$ cat src/rtl/dpram_be_init.sv
// Simple-dual-port RAM with per-byte write enables, registered read, write-first
// forwarding and a post-reset zeroing sweep. Define DPRAM_PARITY_EN for per-lane parity.
module dpram_be_init #(
    parameter int ADDRW = 5,
    parameter int DATAW = 32,
    parameter int BYTEW = 8,
    localparam int LANES = DATAW / BYTEW
) (
    input  logic             clk,
    input  logic             reset,
    input  logic [ADDRW-1:0] raddr,
    input  logic             rd_en,
    output logic [DATAW-1:0] dataout,
    output logic             dataout_valid,
    input  logic [ADDRW-1:0] waddr,
    input  logic [DATAW-1:0] datain,
    input  logic             we,
    input  logic [LANES-1:0] be,
    input  logic [LANES-1:0] wr_par_flip,
    output logic [LANES-1:0] parity_err,
    output logic             init_busy
);

    localparam int DEPTH = 1 << ADDRW;

    if (DATAW % BYTEW != 0) begin : g_width_check
        $error("dpram_be_init: DATAW must be a multiple of BYTEW");
    end

    typedef enum logic {ST_INIT, ST_RUN} state_t;

    state_t           state_q, state_d;
    logic [ADDRW-1:0] cnt_q, cnt_d;

    logic [ADDRW-1:0] mem_addr;
    logic [DATAW-1:0] mem_wdata;
    logic [LANES-1:0] mem_lane_en;
    logic [LANES-1:0] mem_flip;

    logic [DATAW-1:0] mem [DEPTH];

    logic [DATAW-1:0] rd_word_d;
    logic [LANES-1:0] perr_d;
    logic             fwd;
    logic [DATAW-1:0] dataout_q;
    logic             valid_q;
    logic [LANES-1:0] perr_q;

    always_ff @(posedge clk) begin
        if (reset) begin
            state_q <= ST_INIT;
            cnt_q   <= '0;
        end else begin
            state_q <= state_d;
            cnt_q   <= cnt_d;
        end
    end

    always_comb begin
        state_d = state_q;
        cnt_d   = cnt_q;
        if (state_q == ST_INIT) begin
            cnt_d = cnt_q + 1'b1;
            if (cnt_q == {ADDRW{1'b1}}) begin
                state_d = ST_RUN;
            end
        end
    end

    // The sweep takes over the write port; user write/flip inputs are masked.
    always_comb begin
        init_busy   = (state_q == ST_INIT);
        mem_addr    = waddr;
        mem_wdata   = datain;
        mem_lane_en = we ? be : '0;
        mem_flip    = wr_par_flip;
        if (state_q == ST_INIT) begin
            mem_addr    = cnt_q;
            mem_wdata   = '0;
            mem_lane_en = '1;
            mem_flip    = '0;
        end
    end

    always_ff @(posedge clk) begin
        if (!reset) begin
            for (int i = 0; i < LANES; i++) begin
                if (mem_lane_en[i]) begin
                    mem[mem_addr][i*BYTEW +: BYTEW] <= mem_wdata[i*BYTEW +: BYTEW];
                end
            end
        end
    end

    assign fwd = we && (state_q == ST_RUN) && (waddr == raddr);

    always_comb begin
        rd_word_d = mem[raddr];
        for (int i = 0; i < LANES; i++) begin
            if (fwd && be[i]) begin
                rd_word_d[i*BYTEW +: BYTEW] = datain[i*BYTEW +: BYTEW];
            end
        end
    end

`ifdef DPRAM_PARITY_EN
    logic [LANES-1:0] par_mem [DEPTH];
    logic [LANES-1:0] par_rd;

    always_ff @(posedge clk) begin
        if (!reset) begin
            for (int i = 0; i < LANES; i++) begin
                if (mem_lane_en[i]) begin
                    par_mem[mem_addr][i] <= (^mem_wdata[i*BYTEW +: BYTEW]) ^ mem_flip[i];
                end
            end
        end
    end

    always_comb begin
        par_rd = par_mem[raddr];
        perr_d = '0;
        for (int i = 0; i < LANES; i++) begin
            if (fwd && be[i]) begin
                par_rd[i] = (^datain[i*BYTEW +: BYTEW]) ^ wr_par_flip[i];
            end
            perr_d[i] = (^rd_word_d[i*BYTEW +: BYTEW]) ^ par_rd[i];
        end
    end
`else
    logic unused_flip;
    assign unused_flip = ^mem_flip;
    assign perr_d      = '0;
`endif

    always_ff @(posedge clk) begin
        if (reset) begin
            dataout_q <= '0;
            valid_q   <= 1'b0;
            perr_q    <= '0;
        end else if ((state_q == ST_RUN) && rd_en) begin
            dataout_q <= rd_word_d;
            valid_q   <= 1'b1;
            perr_q    <= perr_d;
        end else begin
            valid_q   <= 1'b0;
        end
    end

    assign dataout       = dataout_q;
    assign dataout_valid = valid_q;
    assign parity_err    = perr_q;

endmodule

$ cat config.mk
export PLATFORM = asap7
export DESIGN_NAME = dpram_be_init
export DESIGN_NICKNAME = d
export VERILOG_FILES = /design/src/rtl/dpram_be_init.sv
export SDC_FILE = /design/constraint.sdc
export NUM_CORES = 1
export LEC_CHECK = 0
export BUFFER_PORTS_ARGS = -buffer_cell BUFx3_ASAP7_75t_R
export CORE_MARGIN = 0.5
export CORE_UTILIZATION = 40
export CORNER = BC
export DETAILED_ROUTE_END_ITERATION = 16
export REMOVE_ABC_BUFFERS = 1
export SLEW_MARGIN = 40
export SYNTH_ARGS = -nofsm -noshare
export SYNTH_HDL_FRONTEND = slang
export SYNTH_SLANG_ARGS = --single-unit
$ cat constraint.sdc
# times in ps, capacitances in fF
create_clock -name clk -period 300 [get_ports clk]
set_input_delay 45 -clock clk [delete_from_list [all_inputs] [get_ports clk]]
set_output_delay 45 -clock clk [all_outputs]
set_load 5 [all_outputs]
## After elaboration in Yosys (flattened, before gate mapping)

Memory sizes are Yosys's and may differ from the RTL's. A register that Yosys moved wholly into a read port is not among the register bits.
Cells that the tools add are included.

| cells by class | value |
|---|---|
| $add $sub $neg | 1 |
| equal/unequal tests | 1 |
| muxes and demuxes | 19 |
| bitwise gates (word level) | 1 |
| reductions and logical operators | 1 |

Operators with widths:

| kind | number |
|---|---|
| 2-to-1 mux 32 bit | 1 |
| 2-to-1 mux 1 bit | 15 |
| 2-to-1 mux 4 bit | 2 |
| adder 5 x 1 -> 5 bit (second input constant) | 1 |
| equality test 5 bit (second input constant) | 1 |
| 2-to-1 mux 5 bit | 1 |
| logical AND 1 bit | 1 |
| inverter 1 bit | 1 |

| storage, ports and cells | value |
|---|---|
| register bits after elaboration | 7 |
| memory bits (writable) | 1024 |
| bits of input ports | 54 |
| logic and storage cells | 27 |
| memories kept | 1 |

Memory list:

| memory | depth | bits a word | rd ports | clocked after memory_dff | write ports | line | text |
|---|---|---|---|---|---|---|---|
| mem | 32 | 32 | 1 | 1 | 1 | 40 | `logic [DATAW-1:0] mem [DEPTH];` |

## Logic depth before layout (Yosys ltp)

Gate-level depths: netlist of run 1.

| logic depth | value |
|---|---|
| depth in word-level cells | 5 |
| mapped depth | 10 |

## Least setup slack after synthesis of run 1

OpenSTA, ideal clock, no wires.

| timing | value |
|---|---|
| kind | register -> register |
| start | register state_q |
| end | memory mem[2][22] |
| data arrival time | 240.7 ps |
| required time | 284.9 ps |
| slack | 44.2 ps |
| cell stages (with the launch flop) | 10 |
| buffers on the path | 2 |
| period minus slack after synthesis | 255.8 ps |
| cells stage by stage | DFFHQNx1 INVx3 AND2x2 NOR2x1 BUFx2 AND3x2 NAND2x1 BUFx3 NAND2x1 OA21x2 |

| between the ends | value |
|---|---|
| word-level cells in the longest chain between the ends | 4 |
| elaborated cells on any way between the ends | 6 |

Ends and longest elaborated chain:

| element | line | text |
|---|---|---|
| from (decl) | 32 | `state_t state_q, state_d;` |
| from (signal assigned) | 54 | `state_q <= state_d;` |
| 2-to-1 mux 4 bit | 77 | `if (state_q == ST_INIT) begin` |
| 2-to-1 mux 1 bit | 88 | `if (mem_lane_en[i]) begin` |
| 2-to-1 mux 1 bit | 86 | `if (!reset) begin` |
| 2-to-1 mux 1 bit (implied by the code) | 89 | `mem[mem_addr][i*BYTEW +: BYTEW] <= mem_wdata[i*BYTEW +: BYTEW];` |
| to (decl) | 40 |  |

Parallel ways exist; a longest one is shown, timed or not.

## Final worst setup path of run 1

| timing | value |
|---|---|
| start | register state_q |
| end | register dataout_q[31], in the netlist dataout[31], read port of mem |

| between the ends | value |
|---|---|
| word-level cells in the longest chain between the ends | 1 |

Ends and longest elaborated chain:

| element | line | text |
|---|---|---|
| logical AND 1 bit | 141 | `end else if ((state_q == ST_RUN) && rd_en) begin` |
| to (decl) | 45 | `logic [DATAW-1:0] dataout_q;` |

Every way passes these cells.
A chain may end at the register's enable or synchronous reset.

==> impl_metrics.env, run 1 <==
export IMPL_die_area_um2=1920
export IMPL_dpl_cell_count=5980
export IMPL_worst_setup_path_end_kind="register"
export IMPL_gp_congestion=0.550
export IMPL_insertion_delay_ps=79
export IMPL_synth_area_leaders="DFFHQNx1 42%, AO21x1 14%, NOR2x1 11%, OA211x2 5.8%, NAND2x1 5.2%"
export IMPL_drc=0
export IMPL_drive_gt1_share_pct=21.2
export IMPL_slew_viol_final=0
export IMPL_gr_usage_all_layers_pct=10.5
export IMPL_synth_area_um2=735
export IMPL_ant_nets=0
export IMPL_initial_core_util_pct=40.3
export IMPL_power_density_nw_per_um2=16600
export IMPL_synth_seq_area_share_pct=42.2
export IMPL_overflow=0
export IMPL_diodes=0
export IMPL_drtIter0Drc=1207
export IMPL_synth_warnings=1
export IMPL_criticalPathCategory="register to register"
export IMPL_power_leakage_nw=501
export IMPL_layout_setup_ws_ps=2.85
export IMPL_routed_via_count=49325
export IMPL_cts_tree="done"
export IMPL_fin_skew_ps=11.5
export IMPL_firstDrtPassIters=4
export IMPL_hold_violations=0
export IMPL_grt_pass1_wl_um=25100
export IMPL_cp_num_buf_inv=4
export IMPL_relSlewSlack_pct=57.9
export IMPL_setup_viol=0
export IMPL_ir_drop_mv=8.03
export IMPL_clockRootBuffer="BUFx16f"
export IMPL_instances_no_fill=6163
export IMPL_grt_max_degree=59
export IMPL_areaGrowthSynthToFinish_pct=4.44
export IMPL_clockBufferDepth=3
export IMPL_p_sw_share_pct=23.0
export IMPL_port_buffers=83
export IMPL_critPathRequiredTime_ps=359
export IMPL_die_w_um=43.9
export IMPL_sequentialPowerShare_pct=49.0
export IMPL_async_flop_share_pct=0
export IMPL_grt_pass1_vias=42764
export IMPL_yosysUniqueCellTypes=35
export IMPL_path_delay_family="buffers and inverters"
export IMPL_cts_buffers=54
export IMPL_netlist_instances=5837
export IMPL_grt_setup_unrepaired="false"
export IMPL_reg2regPathDepth=9
export IMPL_wl_per_cell_um=2.80
export IMPL_status="complete, no violations"
export IMPL_whs_path_depth=5
export IMPL_syn_avg_cell_area_um2=0.126
export IMPL_finalCritPeriodShare_pct=99.0
export IMPL_crit_chain="INVx3 -> BUFx3 -> AO21x1 -> XNOR2x2 -> AND4x2 -> BUFx3 -> AOI21x1 -> BUFx2 -> AOI221x1"
export IMPL_num_rows=158
export IMPL_finalNetCount=5775
export IMPL_ys_flop_type="DFFHQNx1"
export IMPL_p_comb_share_pct=12.9
export IMPL_ctsHtreeMaxLevel=2
export IMPL_power_mw=12.7
export IMPL_yosys_area_top_type="DFFHQNx1"
export IMPL_critical_path_max_stage_delay_ps=62
export IMPL_cp_slowest_cell="DFFHQNx1"
export IMPL_cts_sinks=1063
export IMPL_routed_wl_um=17300
export IMPL_cp_num_cells=9
export IMPL_die_h_um=43.9
export IMPL_synth_top_area_share_pct=42.2
export IMPL_drv_cap=0
export IMPL_internal_power_mw=9.80
export IMPL_cp_max_fo=17
export IMPL_start_kind="register"
export IMPL_critPathMostFrequentCell="BUFx3"
export IMPL_cp_arrival_ps=356
export IMPL_min_period_ps=297
export IMPL_via_per_inst=8.00
export IMPL_io_pins=92
export IMPL_hpwl_um=11000
export IMPL_synth_seq_cells=1063
export IMPL_netSwitchingPower_mw=2.93
export IMPL_hp_class="primary input to register"
export IMPL_max_slew_worst_pin_slew_ps=135
export IMPL_core_region_area_um2=1820
export IMPL_clkPwrFrac_pct=38.2
export IMPL_fmax_mhz=3370
export IMPL_clk_pin_slew_ps=19
export IMPL_dp_worst_setup_slack_ps=16.3
[power by group through the flow]
stage | logic (mW) | clock network [mW] | registers, mW
floorplan | 1.29 | 0 | 6.41
global placement | 1.60 | 0 | 6.43
detailed placement | 1.61 | 0 | 6.43
CTS | 1.63 | 4.90 | 6.24
global route | 1.71 | 5.05 | 6.25
finish | 1.64 | 4.86 | 6.24
[tightest hold or removal path, stage by stage]
cell and delay [ps]:
BUFx2 11, BUFx3 12, BUFx2 13, AOI21x1 8
AOI221x1 10
[logic make-up (layout without fill, tap and decap cells)]
logic type / Yosys count / in the layout / synth area share [%]
buffers and inverters: 936 / 863 / 8.35
and+or+nand+nor: 2011 / 2011 / 24.5
xor gates and xnor gates: 2 / 2 / 0.0436
AOI/OAI and AO/OA: 1824 / 1824 / 24.9
other: 1 / 4 / 0.00595
DFF: 1063 / 1063 / 42.2
[synth_stat cells, types with 117 or more instances]
master,n
BUFx2,323
NAND2x1,440
DFFHQNx1,1063
AND3x1,117
OR3x1,170
INVx1,379
BUFx3,214
AND2x2,178
OA211x2,365
NOR2x1,929
AO21x1,1158
[through the flow]
step                util, %  cell area, um2  hold WS [ps]  TNS [ps]
finish                 42.1             767          9.66         0
global route           42.1             767          4.67         0
floorplan                 -             690          39.7    -47018
detailed placement     40.1             731          41.7         0
global placement       40.1             731          42.8         0
CTS                    42.0             767         0.117         0
[timing repair]
action,CTS,global route
setup endpoints to repair,0,2
gates resized for setup,0,0
hold buffers,80,0
setup buffers,0,0
hold endpoints to repair,38,0
[final cells by class]
cell class	instances	area (um2)
clock inverter	16	1.28
sequential	1063	310
tap	396	11.5
tie	4	0.175
clock buffer	86	29.2
inverter	382	16.8
fill	8852	1060
multi-input combinational	3837	363
timing repair buffer	379	35.0
[metal layers]
layer | routed length (um) | part of all wire, % | GRT usage [%]
M2 | 7220 | 42 | 25.9
M3 | 8370 | 49 | 21.7
M4 | 1280 | 7.4 | 1.60
M5 | 383 | 2.2 | 1.60
M6 | 0 | 0 | 0
M7 | 0 | 0 | 0
[placed cells by master (no fill, tap or decap), drive strengths merged, types with 58 or more instances in the layout]
master and n:
AND2 226, AND3 121, AND4 68, AO21 1158, BUF 465, DFFHQN 1063
INV 398, NAND2 440, NOR2 929, OA21 64, OA211 365, OAI21 58
OR3 170
[path summary, 6_finish.rpt]
path,from,to,slack (ps)
worst max-delay path,state_q$_SDFF_PP0_,dataout[31]$_SDFFE_PP0P_,3
worst min-delay path,datain[2],dataout[2]$_SDFFE_PP0P_,10
worst max register to register,state_q$_SDFF_PP0_,dataout[31]$_SDFFE_PP0P_,3
worst min register to register,dataout[24]$_SDFFE_PP0P_,dataout[24]$_SDFFE_PP0P_,43
[sequential cells by signal, summed over array words and instances (netlist names)]
register,count
state_q,1
mem,1024
dataout_valid,1
cnt_q,5
dataout,32
Note: power is estimated with default switching activity, not from simulation.
==> run 2: changes to the inputs <==
RECOVER_POWER = 50   (was unset)
==> impl_metrics.env, run 2 (synthesized netlist as in run 1, its figures left out) <==
export IMPL_status="complete, no violations"
export IMPL_largest_reg_flops=1024
export IMPL_core_region_area_um2=1820
export IMPL_post_route_cell_area_um2=765
export IMPL_cp_max_fo=17
export IMPL_grtUsagem2_pct=25.9
export IMPL_grt_pass1_wl_um=25100
export IMPL_port_buffers=83
export IMPL_power_leakage_nw=496
export IMPL_rr_startpoint="state_q$_SDFF_PP0_"
export IMPL_slew_viol_final=0
export IMPL_layout_common_cells="1,158 x AO21x1, 1,063 x DFFHQNx1, 929 x NOR2x1, 439 x NAND2x1, 377 x INVx1"
export IMPL_drive_gt1_share_pct=21.2
export IMPL_cts_sinks=1063
export IMPL_die_h_um=43.9
export IMPL_finalNetCount=5775
export IMPL_critPathRequiredTime_ps=359
export IMPL_die_area_um2=1920
export IMPL_ir_drop_mv=7.98
export IMPL_hp_class="primary input to register"
export IMPL_fillers=8903
export IMPL_placed_area_um2=731
export IMPL_hold_violations=0
export IMPL_fmax_mhz=3390
export IMPL_drv_cap=0
export IMPL_regToRegEndpoint="dataout[31]$_SDFFE_PP0P_"
export IMPL_cp_arrival_ps=354
export IMPL_grt_setup_unrepaired="false"
export IMPL_routed_wl_um=17300
export IMPL_num_rows=158
export IMPL_clockBufferDepth=3
export IMPL_whs_path_depth=5
export IMPL_routed_via_count=49556
export IMPL_ant_nets=0
export IMPL_cts_resized=0
export IMPL_io_pins=92
export IMPL_diodes=0
export IMPL_ctsHtreeMaxLevel=2
export IMPL_areaGrowthSynthToFinish_pct=4.08
export IMPL_overflow=0
export IMPL_instances_no_fill=6163
export IMPL_initial_core_util_pct=40.3
export IMPL_drtIter0Drc=1205
export IMPL_cts_setup_buffers=0
export IMPL_criticalPathCategory="register to register"
export IMPL_gr_usage_all_layers_pct=10.5
export IMPL_cts_tree="done"
export IMPL_gr_usage_m3_pct=21.7
export IMPL_gp_congestion=0.550
export IMPL_start_kind="register"
export IMPL_largest_register="mem"
export IMPL_die_w_um=43.9
export IMPL_final_common_cell="AO21x1"
export IMPL_cts_buffers=54
export IMPL_hpwl_um=11000
export IMPL_min_from="datain[2]"
export IMPL_via_per_inst=8.04
export IMPL_fin_skew_ps=11.6
export IMPL_grt_pass1_vias=42764
export IMPL_clk_pin_slew_ps=19
export IMPL_worst_setup_path_end_kind="register"
export IMPL_drc=0
export IMPL_dpl_cell_count=5980
export IMPL_reg2regPathDepth=9
export IMPL_min_to="dataout[2]$_SDFFE_PP0P_"
export IMPL_clockRootBuffer="BUFx16f"
export IMPL_finalCritPeriodShare_pct=98.2
export IMPL_relSlewSlack_pct=56.4
export IMPL_use_m4_pct=1.60
export IMPL_r2r_slack_ps=5
export IMPL_insertion_delay_ps=79
export IMPL_setup_viol=0
export IMPL_wl_per_cell_um=2.80
export IMPL_min_period_ps=295
export IMPL_gr_max_usage_layer="M2"
export IMPL_power_density_nw_per_um2=16600
export IMPL_firstDrtPassIters=4
export IMPL_grt_max_degree=59
export IMPL_max_slew_worst_pin_slew_ps=140
[run 2: report_power, final]
part,switching [mW],internal [mW]
registers,0.270,5.97
logic,0.708,0.924
clock network,1.95,2.91
total,2.93,9.80
[run 2: layer usage]
metal / part of all wire, % / routed length (um)
M2: 42 / 7230
M3: 49 / 8390
M4: 7.3 / 1260
M5: 2.1 / 367
M6: 0 / 0
M7: 0 / 0
[run 2: how the worst max path moves through the flow]
stage,start,endpoint,slack [ps],cells after the start
4_1_cts,state_q$_SDFF_PP0_,dataout[24]$_SDFFE_PP0P_,6,8
6_report,state_q$_SDFF_PP0_,dataout[31]$_SDFFE_PP0P_,5,9
5_1_grt,state_q$_SDFF_PP0_,dataout[21]$_SDFFE_PP0P_,2,7
3_5_place_dp,raddr[0],dataout[3]$_SDFFE_PP0P_,16,10
3_3_place_gp,raddr[0],dataout[5]$_SDFFE_PP0P_,16,10
2_1_floorplan,raddr[1],dataout[0]$_SDFFE_PP0P_,-220,7
[run 2: critical path, cell delays in order (launching register included)]
cell and delay (ps):
DFFHQNx1 62, INVx3 20, BUFx3 25, AO21x1 25, XNOR2x2 24, AND4x2 48, BUFx3 27, AOI21x1 7
BUFx2 14, AOI221x1 11
[run 2: layout make-up]
type / count / area (um2) / area share (%)
clock buffers: 86 / 29.2 / 3.81
clock inverters: 16 / 1.28 / 0.168
inverters: 382 / 16.8 / 2.20
multi-input cells: 3837 / 362 / 47.4
flip-flops and latches: 1063 / 310 / 40.5
well taps: 396 / 11.5 / 1.51
tie cells: 4 / 0.175 / 0.0229
repair buffers: 379 / 33.5 / 4.38
[run 2: repair_timing]
item	4_1_cts	5_1_grt
hold buffers	80	0
hold endpoints to repair	38	0
endpoints found under the setup margin	0	2
[run 2: per-stage QoR]
stage          hold WS [ps]  setup TNS (ps)  total power [mW]  setup slack (ps)  utilization [%]
3_3_place_gp           42.8               0              8.03              16.5             40.1
3_5_place_dp           41.7               0              8.03              16.3             40.1
4_1_cts               0.117               0              12.8              5.56             42.0
6_report               9.42               0              12.7              5.36             41.9
2_1_floorplan          39.7          -47018              7.70              -220                -
5_1_grt                4.67               0              13.0              1.70             41.9
==> run 3: changes to the inputs <==
HOLD_SLACK_MARGIN = 15.0   (was unset)
==> impl_metrics.env, run 3 (synthesized netlist as in run 1, its figures left out) <==
export IMPL_clockBufferDepth=3
export IMPL_start_kind="register"
export IMPL_sequentialPowerShare_pct=49.0
export IMPL_ctsHtreeMaxLevel=2
export IMPL_hold_violations=0
export IMPL_via_per_inst=8.00
export IMPL_fillers=8922
export IMPL_cts_tree="done"
export IMPL_clk_pin_slew_ps=14
export IMPL_clockRootBuffer="BUFx16f"
export IMPL_slew_viol_final=0
export IMPL_min_period_ps=294
export IMPL_netSwitchingPower_mw=2.93
export IMPL_dp_worst_setup_slack_ps=16.3
export IMPL_cts_sinks=1063
export IMPL_overflow=0
export IMPL_port_buffers=83
export IMPL_insertion_delay_ps=78
export IMPL_post_route_cell_area_um2=769
export IMPL_cp_max_fo=17
export IMPL_ant_nets=0
export IMPL_relSlewSlack_pct=62.8
export IMPL_drtIter0Drc=1143
export IMPL_criticalPathCategory="register to register"
export IMPL_wl_per_cell_um=2.79
export IMPL_r2r_slack_ps=6
export IMPL_layout_setup_ws_ps=5.89
export IMPL_fmax_mhz=3400
export IMPL_finalCritPeriodShare_pct=98.0
export IMPL_grt_pass1_vias=43070
export IMPL_hpwl_um=11000
export IMPL_power_density_nw_per_um2=16600
export IMPL_die_h_um=43.9
export IMPL_diodes=0
export IMPL_worst_hold_slack_ps=27.6
export IMPL_tns_ps=0
export IMPL_placed_area_um2=731
export IMPL_drv_cap=0
export IMPL_largest_register="mem"
export IMPL_internal_power_mw=9.80
export IMPL_cts_buffers=54
export IMPL_gp_congestion=0.550
export IMPL_power_leakage_nw=500
export IMPL_drive_gt1_share_pct=21.9
export IMPL_grt_setup_unrepaired="false"
export IMPL_fin_skew_ps=9.75
export IMPL_setup_viol=0
export IMPL_status="complete, no violations"
export IMPL_largest_reg_flops=1024
export IMPL_num_rows=158
export IMPL_grt_max_degree=59
export IMPL_hp_class="primary input to register"
export IMPL_die_w_um=43.9
export IMPL_die_area_um2=1920
export IMPL_routed_wl_um=17400
export IMPL_critPathRequiredTime_ps=359
export IMPL_areaGrowthSynthToFinish_pct=4.62
export IMPL_routed_via_count=49738
export IMPL_p_sw_share_pct=23.0
export IMPL_worst_setup_path_end_kind="register"
export IMPL_ir_drop_mv=8.13
export IMPL_p_comb_share_pct=12.9
export IMPL_max_slew_worst_pin_slew_ps=119
export IMPL_cts_setup_buffers=0
export IMPL_grt_pass1_wl_um=25300
export IMPL_drc=0
export IMPL_cts_resized=0
export IMPL_clkPwrFrac_pct=38.1
export IMPL_layout_common_cells="1,158 x AO21x1, 1,063 x DFFHQNx1, 929 x NOR2x1, 440 x NAND2x1, 377 x INVx1"
export IMPL_final_common_cell="AO21x1"
export IMPL_cp_arrival_ps=353
export IMPL_core_region_area_um2=1820
export IMPL_gr_usage_all_layers_pct=10.5
export IMPL_initial_core_util_pct=40.3
export IMPL_firstDrtPassIters=6
export IMPL_io_pins=92
export IMPL_finalNetCount=5829
run 3: cell types whose count changed in the layout (fill, tap and decap cells not counted), sizes merged:
cell and change:
NAND2 +1, BUF +53
run 3: final timing paths:
| path | cells past startpoint | endpoint | from |
|---|---|---|---|
| max | 9 | dataout[31]$_SDFFE_PP0P_ | state_q$_SDFF_PP0_ |
| max reg2reg | 9 | dataout[31]$_SDFFE_PP0P_ | state_q$_SDFF_PP0_ |
| min | 6 | dataout[19]$_SDFFE_PP0P_ | datain[19] |
| min reg2reg | 1 | dataout[24]$_SDFFE_PP0P_ | dataout[24]$_SDFFE_PP0P_ |
run 3: layout make-up:
type / instances / area, um2 / share of cell area, %
clock buffer: 86 / 29.2 / 3.79
tap: 396 / 11.5 / 1.50
clock inverter: 16 / 1.28 / 0.167
tie: 4 / 0.175 / 0.0228
multi-input combinational: 3838 / 362 / 47.1
timing repair buffer: 432 / 37.4 / 4.86
inverter: 382 / 16.8 / 2.19
sequential: 1063 / 310 / 40.3
run 3: critical path, stage by stage, from the launching register on:
cell	delay, ps
DFFHQNx1	60
INVx3	20
BUFx3	24
AO21x1	25
XNOR2x2	24
AND4x2	47
BUFx3	27
AOI21x1	7
BUFx2	14
AOI221x1	11
run 3: repair_timing:
item                       CTS  global route
hold buffers               133             0
setup endpoints to repair    0             9
hold endpoints to repair    72             0
run 3: power by group through the flow:
stage	combinational (mW)	clock (mW)	sequential (mW)
finish	1.64	4.86	6.24
global route	1.70	5.05	6.25
CTS	1.64	4.90	6.24
detailed placement	1.61	0	6.43
global placement	1.60	0	6.43
floorplan	1.29	0	6.41
run 3: metal layers:
metal / GRT usage, % / wire [um] / part of all wire [%] / up-vias
M7: 0 / 0 / 0 / -
M6: 0 / 0 / 0 / 0
M5: 1.65 / 392 / 2.3 / 0
M4: 1.64 / 1320 / 7.6 / 232
M3: 21.8 / 8410 / 48 / 2223
M2: 26.0 / 7240 / 42 / 27934
M1: - / - / - / 19349
run 3: through the flow:
step	instances	utilization, %	total power [mW]
CTS	6215	42.3	12.8
finish	6217	42.1	12.7
detailed placement	5980	40.1	8.03
floorplan	5286	-	7.70
global route	6217	42.1	13.0
global placement	5980	40.1	8.03
